### src/rtl/div_seq_pkg.sv
// Shared definitions for the sequential restoring divider: state encoding,
// default width and the iteration counter width.
package div_seq_pkg;

  localparam int DIV_WIDTH = 16;

  typedef enum logic [1:0] {
    S_IDLE = 2'b00,
    S_RUN  = 2'b01,
    S_DONE = 2'b10,
    S_FIX  = 2'b11
  } state_t;

  function automatic int cnt_width(input int width);
    return (width > 2) ? $clog2(width) : 1;
  endfunction

endpackage

### src/rtl/div_sub_step.sv
// WIDTH+1-bit trial subtract built as a + ~b + 1 on the carry chain;
// borrow is the inverted carry-out.
module div_sub_step #(
  parameter int WIDTH = 16
) (
  input  logic [WIDTH:0] a,
  input  logic [WIDTH:0] b,
  output logic [WIDTH:0] diff,
  output logic           borrow
);

  logic [WIDTH+1:0] sum;

  assign sum    = {1'b0, a} + {1'b0, ~b} + {{(WIDTH+1){1'b0}}, 1'b1};
  assign diff   = sum[WIDTH:0];
  assign borrow = ~sum[WIDTH+1];

endmodule

### src/rtl/div_seq.sv
// Sequential restoring divider, one quotient bit per clock.
// Define DIV_SIGNED_EN for two's-complement operands (adds a FIX state).
module div_seq
  import div_seq_pkg::*;
#(
  parameter int WIDTH = DIV_WIDTH
) (
  input  logic             clk,
  input  logic             rst,
  input  logic             start,
  input  logic [WIDTH-1:0] dividend,
  input  logic [WIDTH-1:0] divisor,
  output logic             ready,
  output logic             done,
  output logic [WIDTH-1:0] quotient,
  output logic [WIDTH-1:0] remainder,
  output logic             div_by_zero,
  output state_t           dbg_state
);

  // Handshake: start is accepted only on a rising edge where ready=1; done is
  // a one-cycle pulse, and quotient/remainder/div_by_zero are valid from it
  // until the next accepted start.

  localparam int CW = cnt_width(WIDTH);

  state_t           state;
  logic [CW-1:0]    count;
  logic [WIDTH-1:0] q_reg;
  logic [WIDTH-1:0] d_reg;
  logic [WIDTH-1:0] rem_reg;

  logic [WIDTH:0]   shifted;
  logic [WIDTH:0]   diff;
  logic             borrow;
  logic [WIDTH-1:0] rem_next;
  logic [WIDTH-1:0] q_next;
  logic [WIDTH-1:0] a_mag;
  logic [WIDTH-1:0] b_mag;
  logic             unused_diff_msb;

  assign dbg_state = state;

  // rem is always below d_reg, so the full rem plus the next dividend bit fits
  // in WIDTH+1 bits even for divisors at or above 2^(WIDTH-1).
  assign shifted = {rem_reg, q_reg[WIDTH-1]};

  div_sub_step #(.WIDTH(WIDTH)) u_step (
    .a      (shifted),
    .b      ({1'b0, d_reg}),
    .diff   (diff),
    .borrow (borrow)
  );

  assign rem_next        = borrow ? shifted[WIDTH-1:0] : diff[WIDTH-1:0];
  assign q_next          = {q_reg[WIDTH-2:0], ~borrow};
  assign unused_diff_msb = diff[WIDTH];

`ifdef DIV_SIGNED_EN
  logic q_neg;
  logic r_neg;

  assign a_mag = dividend[WIDTH-1] ? (~dividend + 1'b1) : dividend;
  assign b_mag = divisor[WIDTH-1]  ? (~divisor + 1'b1)  : divisor;
`else
  assign a_mag = dividend;
  assign b_mag = divisor;
`endif

  always_ff @(posedge clk) begin
    if (rst) begin
      state       <= S_IDLE;
      ready       <= 1'b1;
      done        <= 1'b0;
      quotient    <= '0;
      remainder   <= '0;
      div_by_zero <= 1'b0;
      count       <= '0;
      q_reg       <= '0;
      d_reg       <= '0;
      rem_reg     <= '0;
`ifdef DIV_SIGNED_EN
      q_neg       <= 1'b0;
      r_neg       <= 1'b0;
`endif
    end else begin
      done <= 1'b0;
      case (state)
        S_IDLE: begin
          if (start) begin
            q_reg       <= a_mag;
            d_reg       <= b_mag;
            rem_reg     <= '0;
            div_by_zero <= 1'b0;
            ready       <= 1'b0;
`ifdef DIV_SIGNED_EN
            q_neg       <= dividend[WIDTH-1] ^ divisor[WIDTH-1];
            r_neg       <= dividend[WIDTH-1];
`endif
            if (divisor == '0) begin
              quotient    <= '1;
              remainder   <= dividend;
              div_by_zero <= 1'b1;
              done        <= 1'b1;
              state       <= S_DONE;
            end else begin
              count <= CW'(WIDTH - 1);
              state <= S_RUN;
            end
          end
        end
        S_RUN: begin
          q_reg   <= q_next;
          rem_reg <= rem_next;
          count   <= count - 1'b1;
          if (count == '0) begin
`ifdef DIV_SIGNED_EN
            state <= S_FIX;
`else
            quotient  <= q_next;
            remainder <= rem_next;
            done      <= 1'b1;
            state     <= S_DONE;
`endif
          end
        end
`ifdef DIV_SIGNED_EN
        S_FIX: begin
          quotient  <= q_neg ? (~q_reg + 1'b1) : q_reg;
          remainder <= r_neg ? (~rem_reg + 1'b1) : rem_reg;
          done      <= 1'b1;
          state     <= S_DONE;
        end
`endif
        S_DONE: begin
          ready <= 1'b1;
          state <= S_IDLE;
        end
        default: begin
          ready <= 1'b1;
          state <= S_IDLE;
        end
      endcase
    end
  end

endmodule

### config.mk
export PLATFORM = asap7
export DESIGN_NAME = div_seq
export DESIGN_NICKNAME = d
export VERILOG_FILES = /design/src/rtl/div_seq_pkg.sv /design/src/rtl/div_sub_step.sv /design/src/rtl/div_seq.sv
export SDC_FILE = /design/constraint.sdc
export NUM_CORES = 1
export LEC_CHECK = 0
export BUFFER_PORTS_ARGS = -buffer_cell BUFx3_ASAP7_75t_R
export CORE_MARGIN = 0.75
export CORE_UTILIZATION = 54
export CORNER = WC
export DETAILED_ROUTE_END_ITERATION = 7
export PLACE_DENSITY = 0.79
export SLEW_MARGIN = 20
export SYNTH_ARGS = -nofsm -noshare
export SYNTH_HDL_FRONTEND = slang
export SYNTH_SLANG_ARGS = --single-unit
### constraint.sdc
# times in ps, capacitances in fF
create_clock -name clk -period 550 [get_ports clk]
set_input_delay 137.5 -clock clk [delete_from_list [all_inputs] [get_ports clk]]
set_output_delay 137.5 -clock clk [all_outputs]
set_load 1 [all_outputs]
==> key figures, run 1 <==
Place
  – RePlAce Congestion: 0.572
  – Port-buffer cells: just over 70
  – DP Wirelength: around 1200 µm
  – Pre-CTS setup slack: -0.648 ps

Finish
  – Area occupied by registers: around 26 µm²
  – Layout cell share with drive strength beyond 1: 0.451
  – Number of fill cells: 780
  – Layout area overhead: 8.03%
  – Multi-input logic area: around 44 µm²
  – Antenna Cells: 0
  – NumNets Final: between 700 and 800
  – Final core utilization: 0.592

Route
  – Wire per inst: approximately 2.0 µm
  – Drt drc: 0
  – Initial drt markers: 132
  – Length of the first detailed-routing pass in iterations: 4
  – Vias per cell: between 7 and 8
  – Vias: 5878
  – Final WL: between 1500 and 2000 µm
  – Post-route ant nets: 0

Floorplan
  – FP Rows: 45
  – Die Y-Extent: 13.8 µm
  – Initial Utilization: 0.548
  – Ports: 72
  – Die area: approximately 190 µm²
  – Core Area: 149 µm²
  – Die X: about 14 µm

Critical path
  – Critical path data required time: 625 ps
  – Crit path from: rem_reg[11]
  – Startpoint Class: flip-flop
  – Worst-path fanout max: 9
  – Critical Path AT: 616 ps
  – WS Path Type: reg2reg
  – Worst setup EP type: flip-flop
  – Launching point of the worst reg2reg path: rem_reg[11]

Logic synthesis
  – Syn Nets: just under 700
  – Post-Syn Instances: ~650
  – Most instantiated library cell after synthesis: DFFHQNx1
  – Ys async rst share: 0
  – Synthesized flop and latch total: just under 90
  – Post-synth top cells: 89 x DFFHQNx1, 79 x INVx1, 61 x OA211x2
  – Area contributors post-synth: DFFHQNx1 32%, OA211x2 8.7%, NAND2x1 6.4%, BUFx2 5.0%, AO21x1 4.3%
  – Main flop type after synthesis: DFFHQNx1
  – Area share of the largest cell type after synthesis: 0.318
  – Seq/Total Area, Yosys: 0.318
  – Synthesis warning total: 1
  – Avg Cell Area, Syn: 0.125 µm²
  – Yosys top cell by area: DFFHQNx1
  – Synth cell types: 45
  – Post-Syn Area: 81.7 µm²

CTS
  – CTS max path bufs: 2
  – Post-CTS Hold Fix Bufs: 0
  – TritonCTS clock tree: done
  – Clock-pin slew on the worst setup and hold paths: 42 ps
  – Clock Tree Root: BUFx4
  – CTS Buf Count: 9
  – # H-tree levels: 3
  – Sink Count: 89
  – Skew-Pair Late Insertion Delay: 96 ps

Timing
  – Final Skew: 6.86 ps
  – FMAX: 1850 MHz
  – # setup viols final: 0
  – Final Max Slew Viols: 0
  – Final Hold Viols: 0
  – Setup slack after layout: 8.94 ps
  – Part of the cycle the worst path needs: 0.984
  – Worst-Margin Slew: between 150 and 200 ps
  – Setup TNS: 0 ps
  – Min Clock Period, post-route: 541 ps
  – Slew headroom: 0.496
  – RSZ-0062 raised after global routing: yes

Hold path
  – HP Start: rst
  – Hold Path Class: in2reg

Power and ir drop
  – Flop pwr share: 0.392
  – Sw Ratio: 0.327
  – Net switching power: 151 µW
  – P_leak: 1120 nW
  – Comb pwr share: 0.398
  – Pint: 309 µW
  – PwrDens: 5220 nW/µm²
  – VDD IR max: 1.54 mV
  – Clock Power Share: 0.210

Global route
  – First-pass GRT wire length: 2580 µm
  – Grt ovf: 0
  – GR Util All Layers: 0.103
  – Vias in the first global route: 5396
  – Largest net degree at the start of global routing: 55

Flow run
  – Max cap viols: 0

Outcome
  – Status: completed
[routing by layer]
metal	track usage	wire, µm
M2	0.247	650
M4	0.0275	140
M5	0.0235	35
M7	0	0
M3	0.204	767
M6	0	0
[what timing repair did]
action / in CTS / in global routing
setup buffers: 0 / 3
gates resized for setup: 0 / 2
endpoints found under the setup margin: 0 / 4
[power groups by stage]
stage	combinational (mW)	clock [mW]	sequential (mW)
after floorplan	0.158	0	0.185
after global placement	0.178	0	0.186
after detailed placement	0.180	0	0.186
after CTS	0.180	0.0974	0.180
after global routing	0.191	0.102	0.181
final	0.183	0.0967	0.180
[worst paths after layout]
kind                  end  slack (ps)  depth (start not counted)
min             q_reg[13]          68                          2
max          remainder[1]           9                          8
min reg2reg      q_reg[6]          91                          1
max reg2reg  remainder[1]           9                          8
[worst max-delay path, cell delays in order, from the launching register on]
cell and delay, ps:
DFFHQNx1 103, XNOR2x2 71, AND2x2 37, AO32x1 57
AOI211x1 43, BUFx2 60, AND2x4 48, AND3x1 51
OA31x2 47
[cell usage in the layout (no fill, tap or decap), drive strengths merged, types with 2 or more instances in the layout]
cell,synthesis,final
OAI22,2,2
OA31,7,7
OA21,34,34
AND3,20,20
INV,80,83
XOR2,7,7
BUF,83,128
OR4,3,3
AO32,14,14
AO221,5,5
AO22,5,5
AND4,11,11
OAI21,4,4
OA211,61,61
NAND2,61,61
AND2,36,36
NOR2,4,4
OR2,5,5
OR5,2,2
MAJ,6,6
AOI211,18,18
AO21,41,41
AOI21,5,5
XNOR2,20,20
OR3,24,24
DFFHQN,89,89
[metrics by stage]
stage	hold slack [ps]	total power, mW	cell area (µm²)	instances
finish	68.4	0.460	88.2	790
global placement	89.9	0.364	86.1	771
floorplan	87.1	0.343	81.7	652
CTS	67.6	0.458	88.0	787
global route	63.6	0.474	88.2	790
detailed placement	91.6	0.366	86.1	771
[area by class of cell]
class                   count  share of cell area
well taps                  90              0.0297
clock buffers              13              0.0183
multi-input cells         400               0.502
inverters                  80              0.0400
clock inverters             3             0.00281
flip-flops and latches     89               0.294
repair buffers            115               0.113
[cells by family after synthesis]
group                    after synthesis  synth area share
XOR/XNOR                              27            0.0534
adder cells (fa/ha/maj)                7            0.0121
buffers and inverters                163             0.140
AND/OR/NAND/NOR                      167             0.186
AO/OA/AOI/OAI                        199             0.291
flip-flops                            89             0.318
Power figures use the tool's default switching activity.
==> inputs of run 2 (changes only) <==
--- a/config.mk
+++ b/config.mk
@@ -6,11 +6,13 @@
 export NUM_CORES = 1
 export LEC_CHECK = 0
 export BUFFER_PORTS_ARGS = -buffer_cell BUFx3_ASAP7_75t_R
+export CELL_PAD_IN_SITES_DETAIL_PLACEMENT = 2
+export CELL_PAD_IN_SITES_GLOBAL_PLACEMENT = 2
 export CORE_MARGIN = 0.75
-export CORE_UTILIZATION = 54
+export CORE_UTILIZATION = 35
 export CORNER = WC
 export DETAILED_ROUTE_END_ITERATION = 7
-export PLACE_DENSITY = 0.79
+export PLACE_DENSITY_LB_ADDON = 0.1
 export SLEW_MARGIN = 20
 export SYNTH_ARGS = -nofsm -noshare
 export SYNTH_HDL_FRONTEND = slang
==> key figures, run 2 (same netlist as run 1, synthesis figures left out) <==
Route
  – Wire per inst: 2.41 µm
  – Vias per cell: 7.15
  – Vias: 5894
  – Final WL: 1980 µm
  – Post-route ant nets: 0
  – Drt drc: 0
  – Initial drt markers: 124
  – Length of the first detailed-routing pass in iterations: 3

Timing
  – RSZ-0062 raised after global routing: yes
  – FMAX: approximately 1800 MHz
  – Slew headroom: 0.456
  – Final Hold Viols: 0
  – Worst-Margin Slew: 174 ps
  – # setup viols final: 0
  – Part of the cycle the worst path needs: 0.996
  – Setup slack after layout: 2.47 ps
  – Final Max Slew Viols: 0
  – Final Skew: 8.47 ps
  – Min Clock Period, post-route: 548 ps
  – Setup TNS: 0 ps

Finish
  – Number of fill cells: 1418
  – Commonest non-fill, non-tap cell in the layout: DFFHQNx1
  – NumNets Final: 743
  – Most frequent cells in the layout: 89 x DFFHQNx1, 78 x INVx1, 73 x BUFx3
  – Layout area overhead: 11.0%
  – Area occupied by registers: ~26 µm²
  – Layout cell share with drive strength beyond 1: 0.462
  – Multi-input logic area: 44.5 µm²
  – Antenna Cells: 0
  – Final core utilization: 0.394
  – Final Instance Count excl. Fillers: 824

Power and ir drop
  – Comb pwr share: 0.414
  – Clock Power Share: 0.204
  – VDD IR max: 1.17 mV
  – P_leak: 1150 nW
  – Net switching power: 162 µW
  – Pint: 308 µW
  – Flop pwr share: 0.382
  – PwrDens: 5200 nW/µm²
  – Sw Ratio: 0.344

Critical path
  – Reg2Reg Depth: 10
  – Launching point of the worst reg2reg path: d_reg[0]
  – Reg2reg setup slack: 2 ps
  – Crit path from: d_reg[0]
  – Startpoint Class: flip-flop
  – Critical path data required time: roughly 630 ps
  – WS Path Type: reg2reg
  – Worst-path fanout max: 2
  – Terminus of the critical flop-to-flop path: remainder[10]
  – Critical Path AT: 625 ps
  – Worst setup EP type: flip-flop
  – CP endpoint: remainder[10]

Hold path
  – Hold Path Class: in2reg

CTS
  – CTS max path bufs: 2
  – Skew-Pair Late Insertion Delay: 99 ps
  – Sink Count: 89
  – TritonCTS clock tree: done
  – # H-tree levels: 3
  – Clock-pin slew on the worst setup and hold paths: roughly 46 ps
  – CTS Buf Count: 9
  – Post-CTS Hold Fix Bufs: 0
  – Clock Tree Root: BUFx4

Floorplan
  – Die area: 281 µm²
  – Initial Utilization: 0.355
  – Ports: 72
  – Die X: between 15 and 20 µm
  – Core Area: approximately 230 µm²
  – Die Y-Extent: 16.8 µm
  – FP Rows: 56

Place
  – DP Wirelength: 1530 µm
  – RePlAce Congestion: 0.559
  – Pre-CTS setup slack: -5.96 ps
  – Inst Count DP: 801
  – Port-buffer cells: 71

Global route
  – Grt ovf: 0
  – Largest net degree at the start of global routing: 55
  – First-pass GRT wire length: slightly above 3000 µm
  – Vias in the first global route: roughly 5700
  – GR Util All Layers: 0.0857

Flow run
  – Max cap viols: 0

Outcome
  – Status: completed
-- run 2: changes by cell type in the layout (fill, tap and decap cells not counted), sizes merged --
cell,change
CKINVDC,+2
BUF,+10
-- run 2: worst min-delay path by stage --
stage / end / from / cells past startpoint / slack, ps
CTS: d_reg[4] / divisor[4] / 2 / 77
floorplan: q_reg[14] / q_reg[14] / 1 / 87
detailed placement: q_reg[11] / q_reg[11] / 1 / 91
finish: d_reg[6] / divisor[6] / 2 / 81
global placement: q_reg[2] / q_reg[2] / 1 / 91
global route: d_reg[6] / divisor[6] / 2 / 73
-- run 2: power by group through the flow --
stage	registers (mW)	logic, mW	clock network (mW)
floorplan	0.185	0.158	0
global placement	0.186	0.188	0
detailed placement	0.187	0.189	0
CTS	0.180	0.191	0.0982
global route	0.181	0.205	0.102
finish	0.180	0.195	0.0960
-- run 2: repair_timing --
| action | 4_1_cts | 5_1_grt |
|---|---|---|
| gates resized for setup | 3 | 1 |
| pin swaps | 5 | 5 |
| setup buffers | 1 | 5 |
| setup endpoints to repair | 2 | 12 |
| cloned | 0 | 1 |
-- run 2: cell type report --
class / instances / share of cell area
Multi-Input combinational cell: 400 / 0.491
Clock inverter: 5 / 0.0106
Clock buffer: 11 / 0.0137
Timing Repair Buffer: 127 / 0.123
Tap cell: 112 / 0.0360
Sequential cell: 89 / 0.286
Inverter: 80 / 0.0389
-- run 2: layer usage --
layer  vias to the layer above  GRT usage  routed length [µm]
M7                           -          0                   0
M6                           0          0                   0
M5                           0     0.0188                  36
M4                          47     0.0179                  82
M3                         177      0.178                 985
M2                        3348      0.201                 878
M1                        2322          -                   -
-- run 2: worst max-delay path: stages, from the launching register on --
cell and delay [ps]:
DFFHQNx1 88, INVx1 28, AND2x2 38, FAx1 33, MAJx2 55, OA211x2 53
AO21x1 38, AO221x1 54, XOR2x2 56, AND3x4 42, OA31x2 42
-- run 2: stage by stage --
stage	power, mW	hold WS [ps]	cell area (µm²)
final	0.471	81.5	90.6
after global routing	0.489	73.0	90.6
after detailed placement	0.376	91.1	87.6
after CTS	0.470	77.4	90.1
after floorplan	0.343	87.1	81.7
after global placement	0.374	90.7	87.6
==> inputs of run 3 (changes only) <==
--- a/config.mk
+++ b/config.mk
@@ -9,7 +9,7 @@
 export CELL_PAD_IN_SITES_DETAIL_PLACEMENT = 2
 export CELL_PAD_IN_SITES_GLOBAL_PLACEMENT = 2
 export CORE_MARGIN = 0.75
-export CORE_UTILIZATION = 35
+export CORE_UTILIZATION = 39
 export CORNER = WC
 export DETAILED_ROUTE_END_ITERATION = 7
 export PLACE_DENSITY_LB_ADDON = 0.1
==> constraint.sdc (replaced) <==
# times in ps, capacitances in fF
create_clock -name clk -period 588 [get_ports clk]
set_input_delay 147 -clock clk [delete_from_list [all_inputs] [get_ports clk]]
set_output_delay 147 -clock clk [all_outputs]
set_load 1 [all_outputs]
==> key figures, run 3 (same netlist as run 1, synthesis figures left out) <==
CTS
  – # H-tree levels: 3
  – Post-CTS Hold Fix Bufs: 0
  – Clock-pin slew on the worst setup and hold paths: 42 ps
  – Skew-Pair Late Insertion Delay: 97 ps
  – Resized cells post-CTS: 0
  – Sink Count: 89
  – Post-CTS setup buffers: 0
  – CTS max path bufs: 2
  – Clock Tree Root: BUFx4
  – TritonCTS clock tree: done
  – CTS Buf Count: 9

Route
  – Final WL: roughly 1900 µm
  – Post-route ant nets: 0
  – Drt drc: 0
  – Vias: 5749
  – Wire per inst: 2.43 µm
  – Vias per cell: 7.30
  – Initial drt markers: 92
  – Length of the first detailed-routing pass in iterations: 4

Critical path
  – CP endpoint: rem_reg[10]
  – Reg2Reg Depth: 10
  – WS Path Type: reg2reg
  – Reg2reg setup slack: approximately 29 ps
  – Startpoint Class: flip-flop
  – Worst setup EP type: flip-flop
  – Critical path data required time: between 600 and 700 ps
  – Terminus of the critical flop-to-flop path: rem_reg[10]
  – Crit path from: d_reg[0]
  – Launching point of the worst reg2reg path: d_reg[0]
  – CP peak stage delay: 87 ps
  – Worst-path fanout max: 2
  – Critical Path AT: 633 ps
  – CP max-delay cell: DFFHQNx1
  – Crit-path cells: INVx1 > AND2x2 > FAx1 > MAJx2 > OA211x2 > AO21x1 > AO221x1 > XOR2x2 > AND3x1 > OA31x2

Floorplan
  – FP Rows: 53
  – Die area: 255 µm²
  – Core Area: 206 µm²
  – Ports: 72
  – Initial Utilization: 0.396
  – Die Y-Extent: 16.0 µm
  – Die X: between 15 and 20 µm

Finish
  – Final Instance Count excl. Fillers: 787
  – NumNets Final: 713
  – Layout area overhead: 7.62%
  – Commonest non-fill, non-tap cell in the layout: DFFHQNx1
  – Antenna Cells: 0
  – Layout cell share with drive strength beyond 1: 0.435
  – Most frequent cells in the layout: 89 x DFFHQNx1, 78 x INVx1, 75 x BUFx3

Outcome
  – Status: completed

Flow run
  – Max cap viols: 0

Timing
  – Setup TNS: 0 ps
  – Worst-Margin Slew: 231 ps
  – Final Max Slew Viols: 0
  – Slew headroom: 0.279
  – Final Skew: ~8.3 ps
  – FMAX: ~1800 MHz
  – Part of the cycle the worst path needs: 0.951
  – Final Hold Viols: 0
  – Min Clock Period, post-route: 559 ps
  – RSZ-0062 raised after global routing: no
  – # setup viols final: 0

Global route
  – GR Util All Layers: 0.0914
  – Largest net degree at the start of global routing: 75
  – Grt ovf: 0
  – First-pass GRT wire length: 2990 µm
  – Vias in the first global route: 5865

Power and ir drop
  – PwrDens: roughly 5100 nW/µm²
  – VDD IR max: 1.44 mV
  – Power Total: 449 µW
  – P_leak: 1110 nW

Place
  – Port-buffer cells: just over 70
  – Inst Count DP: 772
  – DP Wirelength: 1460 µm
  – RePlAce Congestion: 0.545

Hold path
  – Hold Path Class: in2reg
==> run 3: cell type report <==
| cell class | count | area (µm²) |
|---|---|---|
| inverters | 80 | 3.53 |
| clock buffers | 14 | 2.23 |
| multi-input cells | 400 | 44.3 |
| fillers | 1301 | 118 |
| flip-flops and latches | 89 | 26.0 |
| repair buffers | 97 | 8.68 |
| clock inverters | 1 | 0.102 |
| well taps | 106 | 3.09 |
==> run 3: worst min path at each step <==
stage	startpoint	end	slack, ps	depth (start not counted)
after global placement	q_reg[12]	q_reg[12]	91	1
after floorplan	q_reg[14]	q_reg[14]	87	1
after CTS	rst	q_reg[2]	87	2
final	rst	q_reg[1]	90	2
after global routing	rst	q_reg[2]	84	2
after detailed placement	q_reg[8]	q_reg[8]	91	1
==> run 3: per-layer routing <==
layer / up-vias / share of wire / wire [µm] / GRT usage
M6: 0 / 0 / 0 / 0
M7: - / 0 / 0 / 0
M3: 222 / 0.52 / 995 / 0.202
M2: 3208 / 0.41 / 781 / 0.194
M5: 0 / 0.030 / 58 / 0.0278
M4: 58 / 0.041 / 79 / 0.0170
M1: 2261 / - / - / -
==> run 3: power by group <==
group,switching [mW],internal [mW],total (mW)
combinational,0.0837,0.0865,0.171
sequential,0.0103,0.158,0.169
clock,0.0500,0.0595,0.110
==> run 3: per-stage QoR <==
| stage | instance area [µm²] | setup WS, ps | utilization | hold slack (ps) |
|---|---|---|---|---|
| global route | 87.9 | 9.21 | 0.426 | 83.6 |
| global placement | 85.6 | 19.2 | 0.415 | 90.9 |
| CTS | 87.9 | 26.2 | 0.426 | 87.3 |
| finish | 87.9 | 28.6 | 0.426 | 90.4 |
| detailed placement | 85.6 | 13.2 | 0.415 | 91.1 |
| floorplan | 81.7 | 16.4 | - | 87.1 |
==> run 3: critical path, delay by kind of cell, from the launching register on <==
| family | cells | cell delay, ps |
|---|---|---|
| DFF | 1 | 87 |
| adders and majority gates | 2 | 93 |
| buffers and inverters | 1 | 27 |
| AOI/OAI and AO/OA | 4 | 193 |
| and+or+nand+nor | 2 | 82 |
| xor gates and xnor gates | 1 | 55 |
